## src/rtl/commu_m_regbank.sv

```systemverilog
`default_nettype none
// ============================================================================
//  Module   : commu_m_regbank
//  Purpose  : fx-bus register bank for one functional module. Decodes writes
//             and reads addressed to mod_id and provides config registers
//             with write strobes, sticky read-to-clear status registers, a
//             key-protected write lock with a saturating rejected-write
//             counter, and ID / version readback.
//  Ports    : clk_sys, rst         - clock, synchronous active-high reset
//             mod_id               - module id, matched against addr[13:8]
//             fx_waddr/fx_wr/fx_data - write channel
//             fx_raddr/fx_rd/fx_q  - read channel, fx_q registered, 1 cycle
//             cfg_q / cfg_wstb     - config contents and write pulses
//             stat_evt             - status event bits, sampled every cycle
//             cfg_locked           - current lock state
//  Revision : 1.0 - initial release
// ============================================================================
module commu_m_regbank #(
   parameter int                 DW        = 8,
   parameter int                 NREG      = 8,
   parameter int                 NSTAT     = 4,
   parameter int                 CFG_BASE  = 8'h80,
   parameter int                 STAT_BASE = 8'h40,
   parameter logic [NREG*DW-1:0] RST_VAL   = '0,
   parameter bit                 LOCK_EN   = 1'b1,
   parameter logic [7:0]         KEY       = 8'hA5,
   parameter logic [7:0]         VERSION   = 8'h02
) (
   input  logic                  clk_sys,
   input  logic                  rst,
   input  logic [5:0]            mod_id,
   input  logic [15:0]           fx_waddr,
   input  logic                  fx_wr,
   input  logic [DW-1:0]         fx_data,
   input  logic [15:0]           fx_raddr,
   input  logic                  fx_rd,
   output logic [DW-1:0]         fx_q,
   output logic [NREG*DW-1:0]    cfg_q,
   output logic [NREG-1:0]       cfg_wstb,
   input  logic [NSTAT*DW-1:0]   stat_evt,
   output logic                  cfg_locked
);

   localparam int         NS          = (NSTAT > 0) ? NSTAT : 1;
   localparam logic [7:0] C_ADDR_ID   = 8'h00;
   localparam logic [7:0] C_ADDR_VER  = 8'h01;
   localparam logic [7:0] C_ADDR_ERR  = 8'hFE;
   localparam logic [7:0] C_ADDR_LOCK = 8'hFF;

   // Elaboration-time sanity check of the address map and sizes.
   generate
      if ((DW < 8) || (DW > 32) || (NREG < 1) || (NREG > 64) ||
          (NSTAT < 0) || (NSTAT > 16) ||
          (CFG_BASE < 2) || (CFG_BASE + NREG - 1 > 253) ||
          ((NSTAT > 0) && ((STAT_BASE < 2) || (STAT_BASE + NSTAT - 1 > 253) ||
                           !((STAT_BASE + NSTAT <= CFG_BASE) ||
                             (CFG_BASE + NREG <= STAT_BASE))))) begin : g_bad_map
         $error("commu_m_regbank: illegal parameter set or overlapping address map");
      end
   endgenerate

   // ---------------------------------------------------------------- decode
   logic       w_now_wr, w_now_rd;
   logic [7:0] w_wa, w_ra;
   logic       w_lock_wr, w_err_wr;
   logic       w_unused;

   assign w_now_wr  = fx_wr & (fx_waddr[13:8] == mod_id);
   assign w_now_rd  = fx_rd & (fx_raddr[13:8] == mod_id);
   assign w_wa      = fx_waddr[7:0];
   assign w_ra      = fx_raddr[7:0];
   assign w_lock_wr = w_now_wr & (w_wa == C_ADDR_LOCK);
   assign w_err_wr  = w_now_wr & (w_wa == C_ADDR_ERR);
   // Upper address bits carry no meaning for this bank.
   assign w_unused  = &{1'b0, fx_waddr[15:14], fx_raddr[15:14]};

   // ------------------------------------------------------------------ lock
   logic r_locked;

   generate
      if (LOCK_EN) begin : g_lock
         always_ff @(posedge clk_sys) begin
            if (rst)
               r_locked <= 1'b1;
            else if (w_lock_wr)
               r_locked <= (fx_data[7:0] != KEY);
         end
      end else begin : g_nolock
         assign r_locked = 1'b0;
      end
   endgenerate

   assign cfg_locked = r_locked;

   // ------------------------------------------------------- config registers
   logic [DW-1:0]   r_cfg [NREG];
   logic [NREG-1:0] w_cfg_hit;
   logic [NREG-1:0] r_wstb;

   generate
      for (genvar gi = 0; gi < NREG; gi++) begin : g_cfg
         assign w_cfg_hit[gi] = w_now_wr & (int'(w_wa) == CFG_BASE + gi);

         always_ff @(posedge clk_sys) begin
            if (rst) begin
               r_cfg[gi]  <= RST_VAL[gi*DW +: DW];
               r_wstb[gi] <= 1'b0;
            end else begin
               // Strobe is registered so it lines up with the new cfg_q value.
               r_wstb[gi] <= w_cfg_hit[gi] & ~r_locked;
               if (w_cfg_hit[gi] && !r_locked)
                  r_cfg[gi] <= fx_data;
            end
         end

         assign cfg_q[gi*DW +: DW] = r_cfg[gi];
      end
   endgenerate

   assign cfg_wstb = r_wstb;

   // ----------------------------------------------- rejected-write counter
   logic [7:0] r_errcnt;

   always_ff @(posedge clk_sys) begin
      if (rst)
         r_errcnt <= 8'h00;
      else if (w_err_wr)
         r_errcnt <= 8'h00;
      else if ((|w_cfg_hit) && r_locked && (r_errcnt != 8'hFF))
         r_errcnt <= r_errcnt + 8'h01;
   end

   // ------------------------------------------------------ status registers
   logic [DW-1:0] r_stat [NS];

   generate
      if (NSTAT > 0) begin : g_stat_on
         for (genvar gs = 0; gs < NSTAT; gs++) begin : g_stat
            logic w_clr;
            assign w_clr = w_now_rd & (int'(w_ra) == STAT_BASE + gs);

            // On the clearing read the new events are loaded instead of
            // OR-ed, so nothing arriving in that cycle is dropped.
            always_ff @(posedge clk_sys) begin
               if (rst)
                  r_stat[gs] <= '0;
               else if (w_clr)
                  r_stat[gs] <= stat_evt[gs*DW +: DW];
               else
                  r_stat[gs] <= r_stat[gs] | stat_evt[gs*DW +: DW];
            end
         end
      end else begin : g_stat_off
         assign r_stat[0] = '0;
      end
   endgenerate

   // --------------------------------------------------------------- readback
   logic [DW-1:0] w_rdata;

   always_comb begin
      w_rdata = '0;
      if (w_ra == C_ADDR_ID)
         w_rdata[5:0] = mod_id;
      else if (w_ra == C_ADDR_VER)
         w_rdata[7:0] = VERSION;
      else if (w_ra == C_ADDR_ERR)
         w_rdata[7:0] = r_errcnt;
      else if (w_ra == C_ADDR_LOCK)
         w_rdata[0] = r_locked;
      for (int i = 0; i < NREG; i++)
         if (int'(w_ra) == CFG_BASE + i)
            w_rdata = r_cfg[i];
      for (int i = 0; i < NSTAT; i++)
         if (int'(w_ra) == STAT_BASE + i)
            w_rdata = r_stat[i];
   end

   // Read data is zero whenever the previous cycle carried no accepted read.
   always_ff @(posedge clk_sys) begin
      if (rst)
         fx_q <= '0;
      else
         fx_q <= w_now_rd ? w_rdata : '0;
   end

endmodule
`default_nettype wire

```

## config.mk

```make
export PLATFORM = ihp-sg13g2
export DESIGN_NAME = commu_m_regbank
export DESIGN_NICKNAME = d
export VERILOG_FILES = /design/src/rtl/commu_m_regbank.sv
export SDC_FILE = /design/constraint.sdc
export NUM_CORES = 1
export LEC_CHECK = 0
export ABC_AREA = 1
export BUFFER_PORTS_ARGS = -buffer_cell sg13g2_buf_4
export CORE_ASPECT_RATIO = 0.7
export CORE_MARGIN = 20
export CORE_UTILIZATION = 45
export DETAILED_ROUTE_END_ITERATION = 8
export GPL_TIMING_DRIVEN = 1
export MAX_ROUTING_LAYER = Metal4
export PLACE_DENSITY = 0.71
export SLEW_MARGIN = 5
export SYNTH_ARGS = -nofsm -noshare
export SYNTH_HDL_FRONTEND = slang
export SYNTH_SLANG_ARGS = --single-unit
```

## constraint.sdc

```tcl
create_clock -name clk_sys -period 1.56 [get_ports clk_sys]
set_clock_uncertainty 0.05 [all_clocks]
set_input_delay 0.078 -clock clk_sys [delete_from_list [all_inputs] [get_ports clk_sys]]
set_output_delay 0.078 -clock clk_sys [all_outputs]
set_load 0.05 [all_outputs]
```

==> impl_metrics.py, run 1 <==
metrics = {
    "sta": {
        "slew_violations": 0,
        "fmax_ghz": 0.705,
        "tightest_slew_ns": 0.378,
        "hold_viol_final": 0,
        "timing.slew.headroom_pct": 84.9,
        "drv_fanout": 1,
        "rsz0062_at_grt": "no",
        "setup_ws_ns": 0.141,
        "fin_crit_ns": 1.42,
        "setup_violations": 0,
        "finalCritPeriodShare_pct": 91.0,
        "fin_tns_setup_ns": 0,
    },
    "floorplanning": {
        "tap_cells": 0,
        "std_cell_rows": 33,
        "coreArea_um2": 23000,
        "dieWidth_um": 225,
        "die_area_um2": 38100,
        "fp.dieH_um": 169,
        "io_pins": 163,
        "initial_utilization_pct": 46.8,
    },
    "pwr": {
        "power.total_w": 0.00894,
        "peakVddDrop_mv": 35.3,
        "power_density_nw_per_um2": 542,
        "leakagePower_nw": 547,
    },
    "global_route": {
        "antenna_found_initial": 0,
        "grt_pass1_wl_um": 46800,
        "grt_max_degree": 17,
        "grt_pass1_vias": 6205,
        "grt_use_total_pct": 15.4,
        "overflow": 0,
    },
    "worst_setup_path": {
        "path_max_fanout": 6,
        "cp-start-kind": "input pin",
        "path_class": "in -> reg",
        "arrival_ns": 1.61,
        "cp-end-kind": "flip-flop",
        "worst_ep_required_time_ns": 1.75,
    },
    "clock_tree": {
        "numCtsBuffers": 49,
        "clock-sinks": 121,
        "clk_pin_slew_ns": 0.02,
        "clock_latency_ns": 0.37,
        "cts-root-buf": "buf_8",
        "cts_max_path_buffers": 3,
        "cts_tree": "done",
        "htreeDepth": 5,
    },
    "placement": {
        "placed_area_um2": 14100,
        "pre_cts_slack_ns": 0.142,
        "placed_cells": 986,
        "portBuffers": 158,
        "gp_congestion": 0.669,
        "dpl.hpwl_um": 24500,
    },
    "final_layout": {
        "fillCellCount": 1069,
        "final_cell_area_um2": 16500,
        "areaGrowthSynthToFinish_pct": 53.3,
        "num-nets-final": 1174,
        "final_cells": 1097,
        "n_antenna_cell": 0,
        "drive_above_1_share_pct": 24.8,
    },
    "synth": {
        "syn_avg_cell_area_um2": 15.6,
        "netlist_area_um2": 10800,
        "synth_top_area_cell": "dfrbpq_1",
        "syn_inst": 688,
        "synth_cell_types": 31,
        "yosys_warnings": 1,
        "synth_seq_area_share_pct": 55.1,
        "netlist.area_leader.share_pct": 55.1,
        "synth-seq-cells": 121,
        "ys_top_cells_by_area": "dfrbpq_1 55%, nand2_1 9.3%, o21ai_1 5.8%",
    },
    "drt": {
        "drt_iter0_drc": 378,
        "num_vias": 6032,
        "ant_nets": 0,
        "drt-wirelength-per-cell_um": 28.7,
        "wirelength_um": 31500,
        "vias_per_cell": 5.50,
        "drtPass1Iterations": 5,
        "route.detailed.drc": 0,
    },
    "worst_hold_path": {
        "hold_path.class": "in -> reg",
    },
    "job": {
        "drv_cap": 0,
    },
    "outcome": {
        "outcome": "finished with violations",
        "failed_checks": "max-fanout violations",
    },
}
-- Yosys cell counts --
master and instances:
xnor2_1 6, nand2_1 138, buf_8 2, nand2b_1 3, a21oi_2 2, buf_4 1
buf_2 3, nor2_1 63, a22oi_1 32, buf_1 6, and2_1 3, nor3_2 4
a21oi_1 41, o21ai_1 69, nand4_1 13, nor3_1 12, xor2_1 5, a221oi_1 1
inv_2 4, nand2_2 16, nor2b_2 4, dfrbpq_1 121, nor4_2 1, nand3b_1 2
nand3_1 32, nor4_1 3, tiehi 1, inv_1 74, and3_1 1, nor2_2 21
nor2b_1 4
-- report_power, final --
part,total [W],internal [W],switching (W)
Combinational,0.000393,0.000201,0.000192
Sequential,0.00428,0.00425,0.0000244
Clock,0.00427,0.00305,0.00122
Total,0.00894,0.00750,0.00144
-- sequential cells by signal, summed over array words and instances (netlist names) --
name        count
r_stat         32
cfg_locked      1
r_errcnt        8
r_cfg          64
fx_q            8
cfg_wstb        8
-- routing by layer --
metal / share of wire [%] / wire length [µm] / global-route usage, % / vias to the layer above
Metal5: 0 / 0 / - / -
Metal4: 4.5 / 1430 / 0.129 / 0
Metal3: 46 / 14600 / 18.4 / 234
Metal2: 49 / 15500 / 26.7 / 2713
Metal1: - / - / - / 3085
-- cells in the final DEF (no fill, tap or decap), types with 5 or more instances in the layout --
master	count
nand3_1	32
xor2_1	5
buf_1	26
nor3_1	12
nor2_1	62
o21ai_1	69
nor2_2	22
inv_1	81
nand2_2	17
buf_2	7
dlygate4sd3_1	50
tiehi	121
a22oi_1	32
buf_8	35
xnor2_1	6
dfrbpq_1	121
a21oi_1	40
nand4_1	13
nand2_1	137
buf_16	16
buf_4	159
-- cell families (layout without fill, tap and decap cells) --
group / count (synthesis) / after routing / synth area share [%]
xor+xnor: 11 / 11 / 1.49
simple gates: 320 / 320 / 25.1
buf+inv: 90 / 379 / 5.25
flops: 121 / 121 / 55.1
other cells: 1 / 121 / 0.0675
compound gates: 145 / 145 / 12.9
-- final cells by class --
cell class                      count  area, µm²  share of cell area, %
Sequential cell                   121       5930                   36.0
Multi-Input combinational cell    476       4260                   25.9
Timing Repair Buffer              245       3440                   20.9
Clock buffer                       49       1500                   9.13
Tie cell                          121        878                   5.33
Inverter                           78        432                   2.62
Clock inverter                      7       38.1                  0.231
-- through the flow --
step | util [%] | hold WS, ns
6_report | 71.7 | 0.0202
4_1_cts | 71.6 | 0.00708
2_1_floorplan | - | 0.123
3_3_place_gp | 61.2 | 0.186
3_5_place_dp | 61.2 | 0.188
5_1_grt | 71.7 | 0.0314
-- path summary, 6_finish.rpt --
| kind | from | endpoint | slack, ns | cells after the start |
|---|---|---|---|---|
| max | fx_waddr[6] | r_errcnt[5]$_SDFFE_PP0P_ | 0.14 | 14 |
| min | fx_rd | fx_q[2]$_SDFF_PP0_ | 0.02 | 5 |
| max reg2reg | r_errcnt[2]$_SDFFE_PP0P_ | r_errcnt[5]$_SDFFE_PP0P_ | 0.15 | 11 |
| min reg2reg | r_stat[1][6]$_SDFF_PN0_ | r_stat[1][6]$_SDFF_PN0_ | 0.26 | 2 |
-- critical path, stage by stage --
cell and delay (ns):
dlygate4sd3_1 0.37, buf_4 0.08, nor2_1 0.06, nand3_1 0.10, nor2_2 0.08, inv_2 0.05
dlygate4sd2_1 0.23, nor3_2 0.14, nor2b_2 0.06, nand2_2 0.06, nand2_2 0.14, nor2b_2 0.07
nor2b_1 0.05, nor2_2 0.06
-- timing repair --
item / CTS / global route
setup buffers: 0 / 4
hold endpoints to repair: 90 / 0
resized for setup: 0 / 5
endpoints found under the setup margin: 0 / 9
hold buffers: 52 / 0
No activity file was read; power rests on OpenSTA's default activity.
==> inputs of run 2 (changes only) <==
--- a/config.mk
+++ b/config.mk
@@ -13,7 +13,7 @@
 export DETAILED_ROUTE_END_ITERATION = 8
 export GPL_TIMING_DRIVEN = 1
 export MAX_ROUTING_LAYER = Metal4
-export PLACE_DENSITY = 0.71
+export PLACE_DENSITY = 0.74
 export SLEW_MARGIN = 5
 export SYNTH_ARGS = -nofsm -noshare
 export SYNTH_HDL_FRONTEND = slang
==> constraint.sdc (replaced) <==
create_clock -name clk_sys -period 1.3 [get_ports clk_sys]
set_clock_uncertainty 0.05 [all_clocks]
set_input_delay 0.065 -clock clk_sys [delete_from_list [all_inputs] [get_ports clk_sys]]
set_output_delay 0.065 -clock clk_sys [all_outputs]
set_load 0.05 [all_outputs]
==> run 2 against run 1 <==
Net effect:
- the run still ends with max-fanout violations unresolved
- worst hold slack worse by 0.0059 ns
- first-iteration DRC count is 19% higher
- global-route usage up 0.60 points
- clock-buffer cell count did not move
- largest power group unchanged
==> impl_metrics.py, run 2 (synthesis results as in run 1) <==
metrics = {
    "outcome": {
        "outcome": "finished with violations",
        "failed_checks": "max-fanout violations",
    },
    "floorplanning": {
        "std_cell_rows": 33,
        "coreArea_um2": 23000,
        "io_pins": 163,
        "tap_cells": 0,
        "fp.dieH_um": 169,
        "dieWidth_um": 225,
        "die_area_um2": 38100,
        "initial_utilization_pct": 46.8,
    },
    "sta": {
        "fin_crit_ns": 1.26,
        "tightest_slew_ns": 0.376,
        "finalCritPeriodShare_pct": 97.1,
        "hold_viol_final": 0,
        "setup_violations": 0,
        "fmax_ghz": 0.792,
        "setup_ws_ns": 0.0381,
        "slew_violations": 0,
        "timing.slew.headroom_pct": 85.0,
        "rsz0062_at_grt": "yes",
        "drv_fanout": 1,
    },
    "placement": {
        "pre_cts_slack_ns": -0.0747,
        "dpl.hpwl_um": 25100,
        "gp_congestion": 0.666,
        "placed_area_um2": 14600,
        "portBuffers": 158,
    },
    "final_layout": {
        "drive_above_1_share_pct": 25.9,
        "final_cell_area_um2": 17100,
        "regMostFlops": "r_cfg",
        "areaGrowthSynthToFinish_pct": 59.4,
        "largest_reg_flops": 64,
        "n_antenna_cell": 0,
        "num-nets-final": 1233,
        "top_regs": "r_cfg x64, r_stat x32",
        "layout_common_cells": "163 x buf_4, 136 x nand2_1, 121 x tiehi, 120 x dfrbpq_1, 81 x inv_1",
        "final_common_cell": "buf_4",
    },
    "pwr": {
        "power_density_nw_per_um2": 628,
        "peakVddDrop_mv": 12.3,
        "leakagePower_nw": 519,
    },
    "worst_setup_path": {
        "ff2ff_path_depth": 11,
        "cp.depth": 8,
        "cp_slowest_cell": "dlygate4sd3_1",
        "path_max_fanout": 2,
        "path_delay_family": "buffers and inverters",
        "path_cells": "dlygate4sd3_1, buf_4, nand4_1, nor3_2, dlygate4sd3_1, nand2_1, a21oi_1, o21ai_1",
        "cpPeakStageDelay_ns": 0.43,
        "crit_top_cell": "dlygate4sd3_1",
        "crit_buf_inv": 3,
        "arrival_ns": 1.45,
        "path_class": "in -> reg",
        "cp-start-kind": "input pin",
        "cp-end-kind": "flip-flop",
        "worst_ep_required_time_ns": 1.49,
    },
    "clock_tree": {
        "clk_pin_slew_ns": 0.02,
        "cts_tree": "done",
        "numCtsBuffers": 49,
        "htreeDepth": 5,
        "cts_max_path_buffers": 3,
        "clock_latency_ns": 0.37,
        "clock-sinks": 121,
        "cts-root-buf": "buf_8",
    },
    "global_route": {
        "grt_pass1_wl_um": 48500,
        "grt_use_total_pct": 16.0,
        "overflow": 0,
        "grt_max_degree": 17,
        "grt_pass1_vias": 6328,
        "antenna_found_initial": 0,
    },
    "drt": {
        "wirelength_um": 32900,
        "num_vias": 6287,
        "metal3RoutedLength_um": 15000,
        "drtPass1Iterations": 5,
        "wl_metal2_um": 16500,
        "route.detailed.drc": 0,
        "vias_per_cell": 5.44,
        "wl_metal4_um": 1460,
        "drt-wirelength-per-cell_um": 28.5,
        "ant_nets": 0,
        "drt_iter0_drc": 450,
    },
    "job": {
        "drv_cap": 0,
    },
    "worst_hold_path": {
        "hold_path_depth": 5,
        "hold_path.class": "in -> reg",
    },
}
==> run 2: cell count changes in the layout (fill, tap and decap cells not counted), moves of 2 or more <==
cell    before  now
buf_8       35   45
buf_4      159  163
buf_2        7   15
buf_1       26   63
nor2_1      62   60
nor2_2      22   24
==> run 2: per-layer routing <==
layer	part of all wire (%)	up-vias	track usage (%)
Metal1	-	3203	-
Metal2	50	2854	28.5
Metal3	45	230	18.6
Metal4	4.4	0	0.0703
Metal5	0	-	-
==> run 2: worst paths after layout <==
path / startpoint / end / slack, ns
setup / recovery: fx_waddr[3] / cfg_locked$_SDFFE_PP1P_ / 0.04
hold / removal: mod_id[3] / fx_q[3]$_SDFF_PP0_ / 0.01
setup reg to reg: r_errcnt[0]$_SDFFE_PP0P_ / r_errcnt[5]$_SDFFE_PP0P_ / 0.04
hold reg to reg: r_stat[0][6]$_DFF_P_ / r_stat[0][6]$_DFF_P_ / 0.26
==> run 2: tightest hold or removal path, cell delays in order <==
cell     delay, ns
buf_4         0.07
a22oi_1       0.07
nand3_1       0.06
nor3_1        0.05
nor2_1        0.05
==> run 2: where the power goes <==
| group | internal, W | switching [W] |
|---|---|---|
| logic | 0.000261 | 0.000245 |
| registers | 0.00510 | 0.0000264 |
| clock network | 0.00366 | 0.00147 |
==> run 2: cell type report <==
| type | count | area [µm²] |
|---|---|---|
| timing repair buffer | 304 | 4080 |
| sequential | 121 | 5930 |
| clock buffer | 49 | 1500 |
| tie | 121 | 878 |
| multi-input combinational | 476 | 4280 |
| fill | 1023 | 5850 |
| clock inverter | 7 | 38.1 |
| inverter | 78 | 432 |
==> run 2: stage by stage <==
| step | util [%] | power (W) | TNS, ns | std cells | hold slack, ns |
|---|---|---|---|---|---|
| final | 74.5 | 0.0108 | 0 | 1156 | 0.0143 |
| after floorplan | - | 0.00531 | 0 | 808 | 0.110 |
| after detailed placement | 63.6 | 0.00555 | -1.64 | 1036 | 0.175 |
| after global placement | 63.6 | 0.00554 | -0.164 | 1036 | 0.173 |
| after CTS | 73.9 | 0.0107 | 0 | 1143 | 0.0138 |
| after global routing | 74.5 | 0.0110 | -0.219 | 1156 | 0.0309 |
==> run 2: timing repair <==
| item | in CTS | in global routing |
|---|---|---|
| setup endpoints to repair | 0 | 35 |
| endpoints found under the hold margin | 96 | 0 |
| setup buffers | 0 | 13 |
| hold buffers | 51 | 0 |
| resized for setup | 0 | 11 |
==> inputs of run 3 (changes only) <==
--- a/config.mk
+++ b/config.mk
@@ -9,11 +9,11 @@
 export BUFFER_PORTS_ARGS = -buffer_cell sg13g2_buf_4
 export CORE_ASPECT_RATIO = 0.7
 export CORE_MARGIN = 20
-export CORE_UTILIZATION = 45
+export CORE_UTILIZATION = 49
 export DETAILED_ROUTE_END_ITERATION = 8
 export GPL_TIMING_DRIVEN = 1
 export MAX_ROUTING_LAYER = Metal4
-export PLACE_DENSITY = 0.74
+export PLACE_DENSITY = 0.8
 export SLEW_MARGIN = 5
 export SYNTH_ARGS = -nofsm -noshare
 export SYNTH_HDL_FRONTEND = slang
==> run 3 against run 2 <==
Net effect:
- the flow finishes with violations (negative hold slack, max-fanout violations)
- critical path depth is 3 higher
- design area is 0.11% lower
- power is 0.10% higher
- non-clock buffer count is 1 higher
- critical endpoint is now r_errcnt[4]$_SDFFE_PP0P_
- largest cell class unchanged
- fmax is 1.6% lower
- sequential power hardly changed
- core utilization is 5.6 points higher
- sequential share of layout area hardly changed
- setup slack worse by 0.020 ns
- clock-buffer cell count stayed put
- die area is 6.5% lower
- sequential cell count stayed put
==> impl_metrics.py, run 3 (synthesis results as in run 1) <==
metrics = {
    "outcome": {
        "outcome": "finished with violations",
        "failed_checks": "negative hold slack, max-fanout violations",
    },
    "placement": {
        "dpl.hpwl_um": 24400,
        "gp_congestion": 0.678,
        "placed_area_um2": 14700,
        "pre_cts_slack_ns": -0.111,
        "portBuffers": 158,
        "placed_cells": 1042,
    },
    "pwr": {
        "switchingPower_w": 0.00176,
        "power.internal_w": 0.00902,
        "comb_power_share_pct": 4.7,
        "peakVddDrop_mv": 12.0,
        "seq_power_share_pct": 47.6,
        "power_density_nw_per_um2": 629,
        "sw_frac_of_total_pct": 16.3,
        "leakagePower_nw": 426,
        "clkPwrFrac_pct": 47.7,
        "power.total_w": 0.0108,
    },
    "sta": {
        "timing.slew.headroom_pct": 87.6,
        "rsz0062_at_grt": "yes",
        "fmax_ghz": 0.780,
        "fin_tns_setup_ns": 0,
        "fin_crit_ns": 1.28,
        "finalCritPeriodShare_pct": 98.6,
        "hold_viol_final": 1,
        "timing.hold.ws_ns": -0.0103,
        "slew_violations": 0,
        "tightest_slew_ns": 0.310,
        "setup_violations": 0,
        "drv_fanout": 1,
        "setup_ws_ns": 0.0180,
    },
    "drt": {
        "drt-wirelength-per-cell_um": 28.3,
        "drtPass1Iterations": 5,
        "ant_nets": 0,
        "wirelength_um": 32800,
        "wl_metal2_um": 16600,
        "wl_metal4_um": 1710,
        "vias_per_cell": 5.43,
        "num_vias": 6287,
        "route.detailed.drc": 0,
        "drt_iter0_drc": 476,
        "metal3RoutedLength_um": 14500,
    },
    "final_layout": {
        "layout_common_cells": "161 x buf_4, 137 x nand2_1, 121 x tiehi, 120 x dfrbpq_1, 80 x inv_1",
        "drive_above_1_share_pct": 25.5,
        "n_antenna_cell": 0,
        "regMostFlops": "r_cfg",
        "final_cell_area_um2": 17100,
        "final_common_cell": "buf_4",
        "final_cells": 1157,
        "areaGrowthSynthToFinish_pct": 59.3,
        "num-nets-final": 1234,
        "top_regs": "r_cfg x64, r_stat x32",
        "largest_reg_flops": 64,
        "fillCellCount": 856,
    },
    "job": {
        "drv_cap": 0,
    },
    "global_route": {
        "grt_max_degree": 17,
        "antenna_found_initial": 0,
        "overflow": 0,
        "grt_pass1_wl_um": 47800,
        "grt_pass1_vias": 6239,
        "grt_use_total_pct": 17.1,
    },
    "floorplanning": {
        "coreArea_um2": 21400,
        "die_area_um2": 35600,
        "io_pins": 163,
        "dieWidth_um": 217,
        "fp.dieH_um": 164,
        "tap_cells": 0,
        "initial_utilization_pct": 50.3,
        "std_cell_rows": 32,
    },
    "worst_setup_path": {
        "cpPeakStageDelay_ns": 0.18,
        "worst_ep_required_time_ns": 1.50,
        "path_max_fanout": 6,
        "arrival_ns": 1.48,
        "cp-end-kind": "flip-flop",
        "cp-start-kind": "flip-flop",
        "path_class": "reg -> reg",
        "path_cells": "nand3_1, nor2b_2, nand2_2, nor2_2, nand2_2, o21ai_1, inv_2, nand2_2, buf_1, a21oi_2, nor2_2",
        "path_delay_family": "simple AND/OR/NAND/NOR gates",
        "cp_slowest_cell": "dfrbpq_1",
        "crit_buf_inv": 2,
        "crit_top_cell": "nand2_2",
    },
    "clock_tree": {
        "cts_max_path_buffers": 3,
        "clock_latency_ns": 0.37,
        "numCtsBuffers": 49,
        "clk_pin_slew_ns": 0.02,
        "cts-root-buf": "buf_8",
        "clock-sinks": 121,
        "cts_tree": "done",
        "htreeDepth": 5,
    },
    "worst_hold_path": {
        "hold_path.class": "in -> reg",
    },
}
==> run 3: cell types whose count changed in the layout (fill, tap and decap cells not counted), sizes merged <==
| cell | before | now |
|---|---|---|
| buf | 302 | 305 |
| dlygate4sd3 | 51 | 49 |
==> run 3: cell type report <==
type / instances / area (µm²) / area share, %
sequential: 121 / 5930 / 34.6
multi-input combinational: 476 / 4270 / 25.0
timing repair buffer: 305 / 4060 / 23.7
clock buffer: 49 / 1500 / 8.79
tie: 121 / 878 / 5.13
inverter: 78 / 434 / 2.53
clock inverter: 7 / 38.1 / 0.223
==> run 3: what timing repair did <==
item,4_1_cts,5_1_grt
hold endpoints to repair,106,0
setup endpoints to repair,0,27
hold buffers,50,0
gates resized for setup,0,10
setup buffers,0,10
==> run 3: stage by stage <==
stage          utilization (%)  hold slack (ns)
2_1_floorplan                -            0.110
3_3_place_gp              68.6            0.173
3_5_place_dp              68.6            0.176
4_1_cts                   79.7           0.0283
5_1_grt                   80.1           0.0166
6_report                  80.1          -0.0103
==> run 3: power by group through the flow <==
| stage | combinational (W) | clock (W) | sequential (W) |
|---|---|---|---|
| final | 0.000503 | 0.00514 | 0.00513 |
| after global routing | 0.000546 | 0.00532 | 0.00513 |
| after CTS | 0.000484 | 0.00511 | 0.00513 |
| after detailed placement | 0.000391 | 0 | 0.00517 |
| after global placement | 0.000383 | 0 | 0.00516 |
| after floorplan | 0.000160 | 0 | 0.00515 |
==> run 3: worst min-delay path, cell delays in order <==
cell and delay (ns):
buf_4 0.07, nor2_2 0.03, inv_2 0.04, nor3_2 0.04
inv_1 0.07, nor4_1 0.05
==> run 3: final timing paths <==
| kind | cells past startpoint | slack [ns] | from | endpoint |
|---|---|---|---|---|
| max reg2reg | 11 | 0.02 | r_errcnt[0]$_SDFFE_PP0P_ | r_errcnt[4]$_SDFFE_PP0P_ |
| min reg2reg | 2 | 0.26 | r_cfg[1][2]$_SDFFCE_PN0P_ | r_cfg[1][2]$_SDFFCE_PN0P_ |
| min | 6 | -0.01 | fx_waddr[3] | cfg_wstb[2]$_SDFF_PP0_ |
| max | 11 | 0.02 | r_errcnt[0]$_SDFFE_PP0P_ | r_errcnt[4]$_SDFFE_PP0P_ |
==> run 3: metal layers <==
layer   vias up  share of wire [%]  GRT usage, %
Metal2     2856                 51          30.6
Metal4        0                5.2         0.591
Metal1     3195                  -             -
Metal5        -                  0             -
Metal3      236                 44          19.2
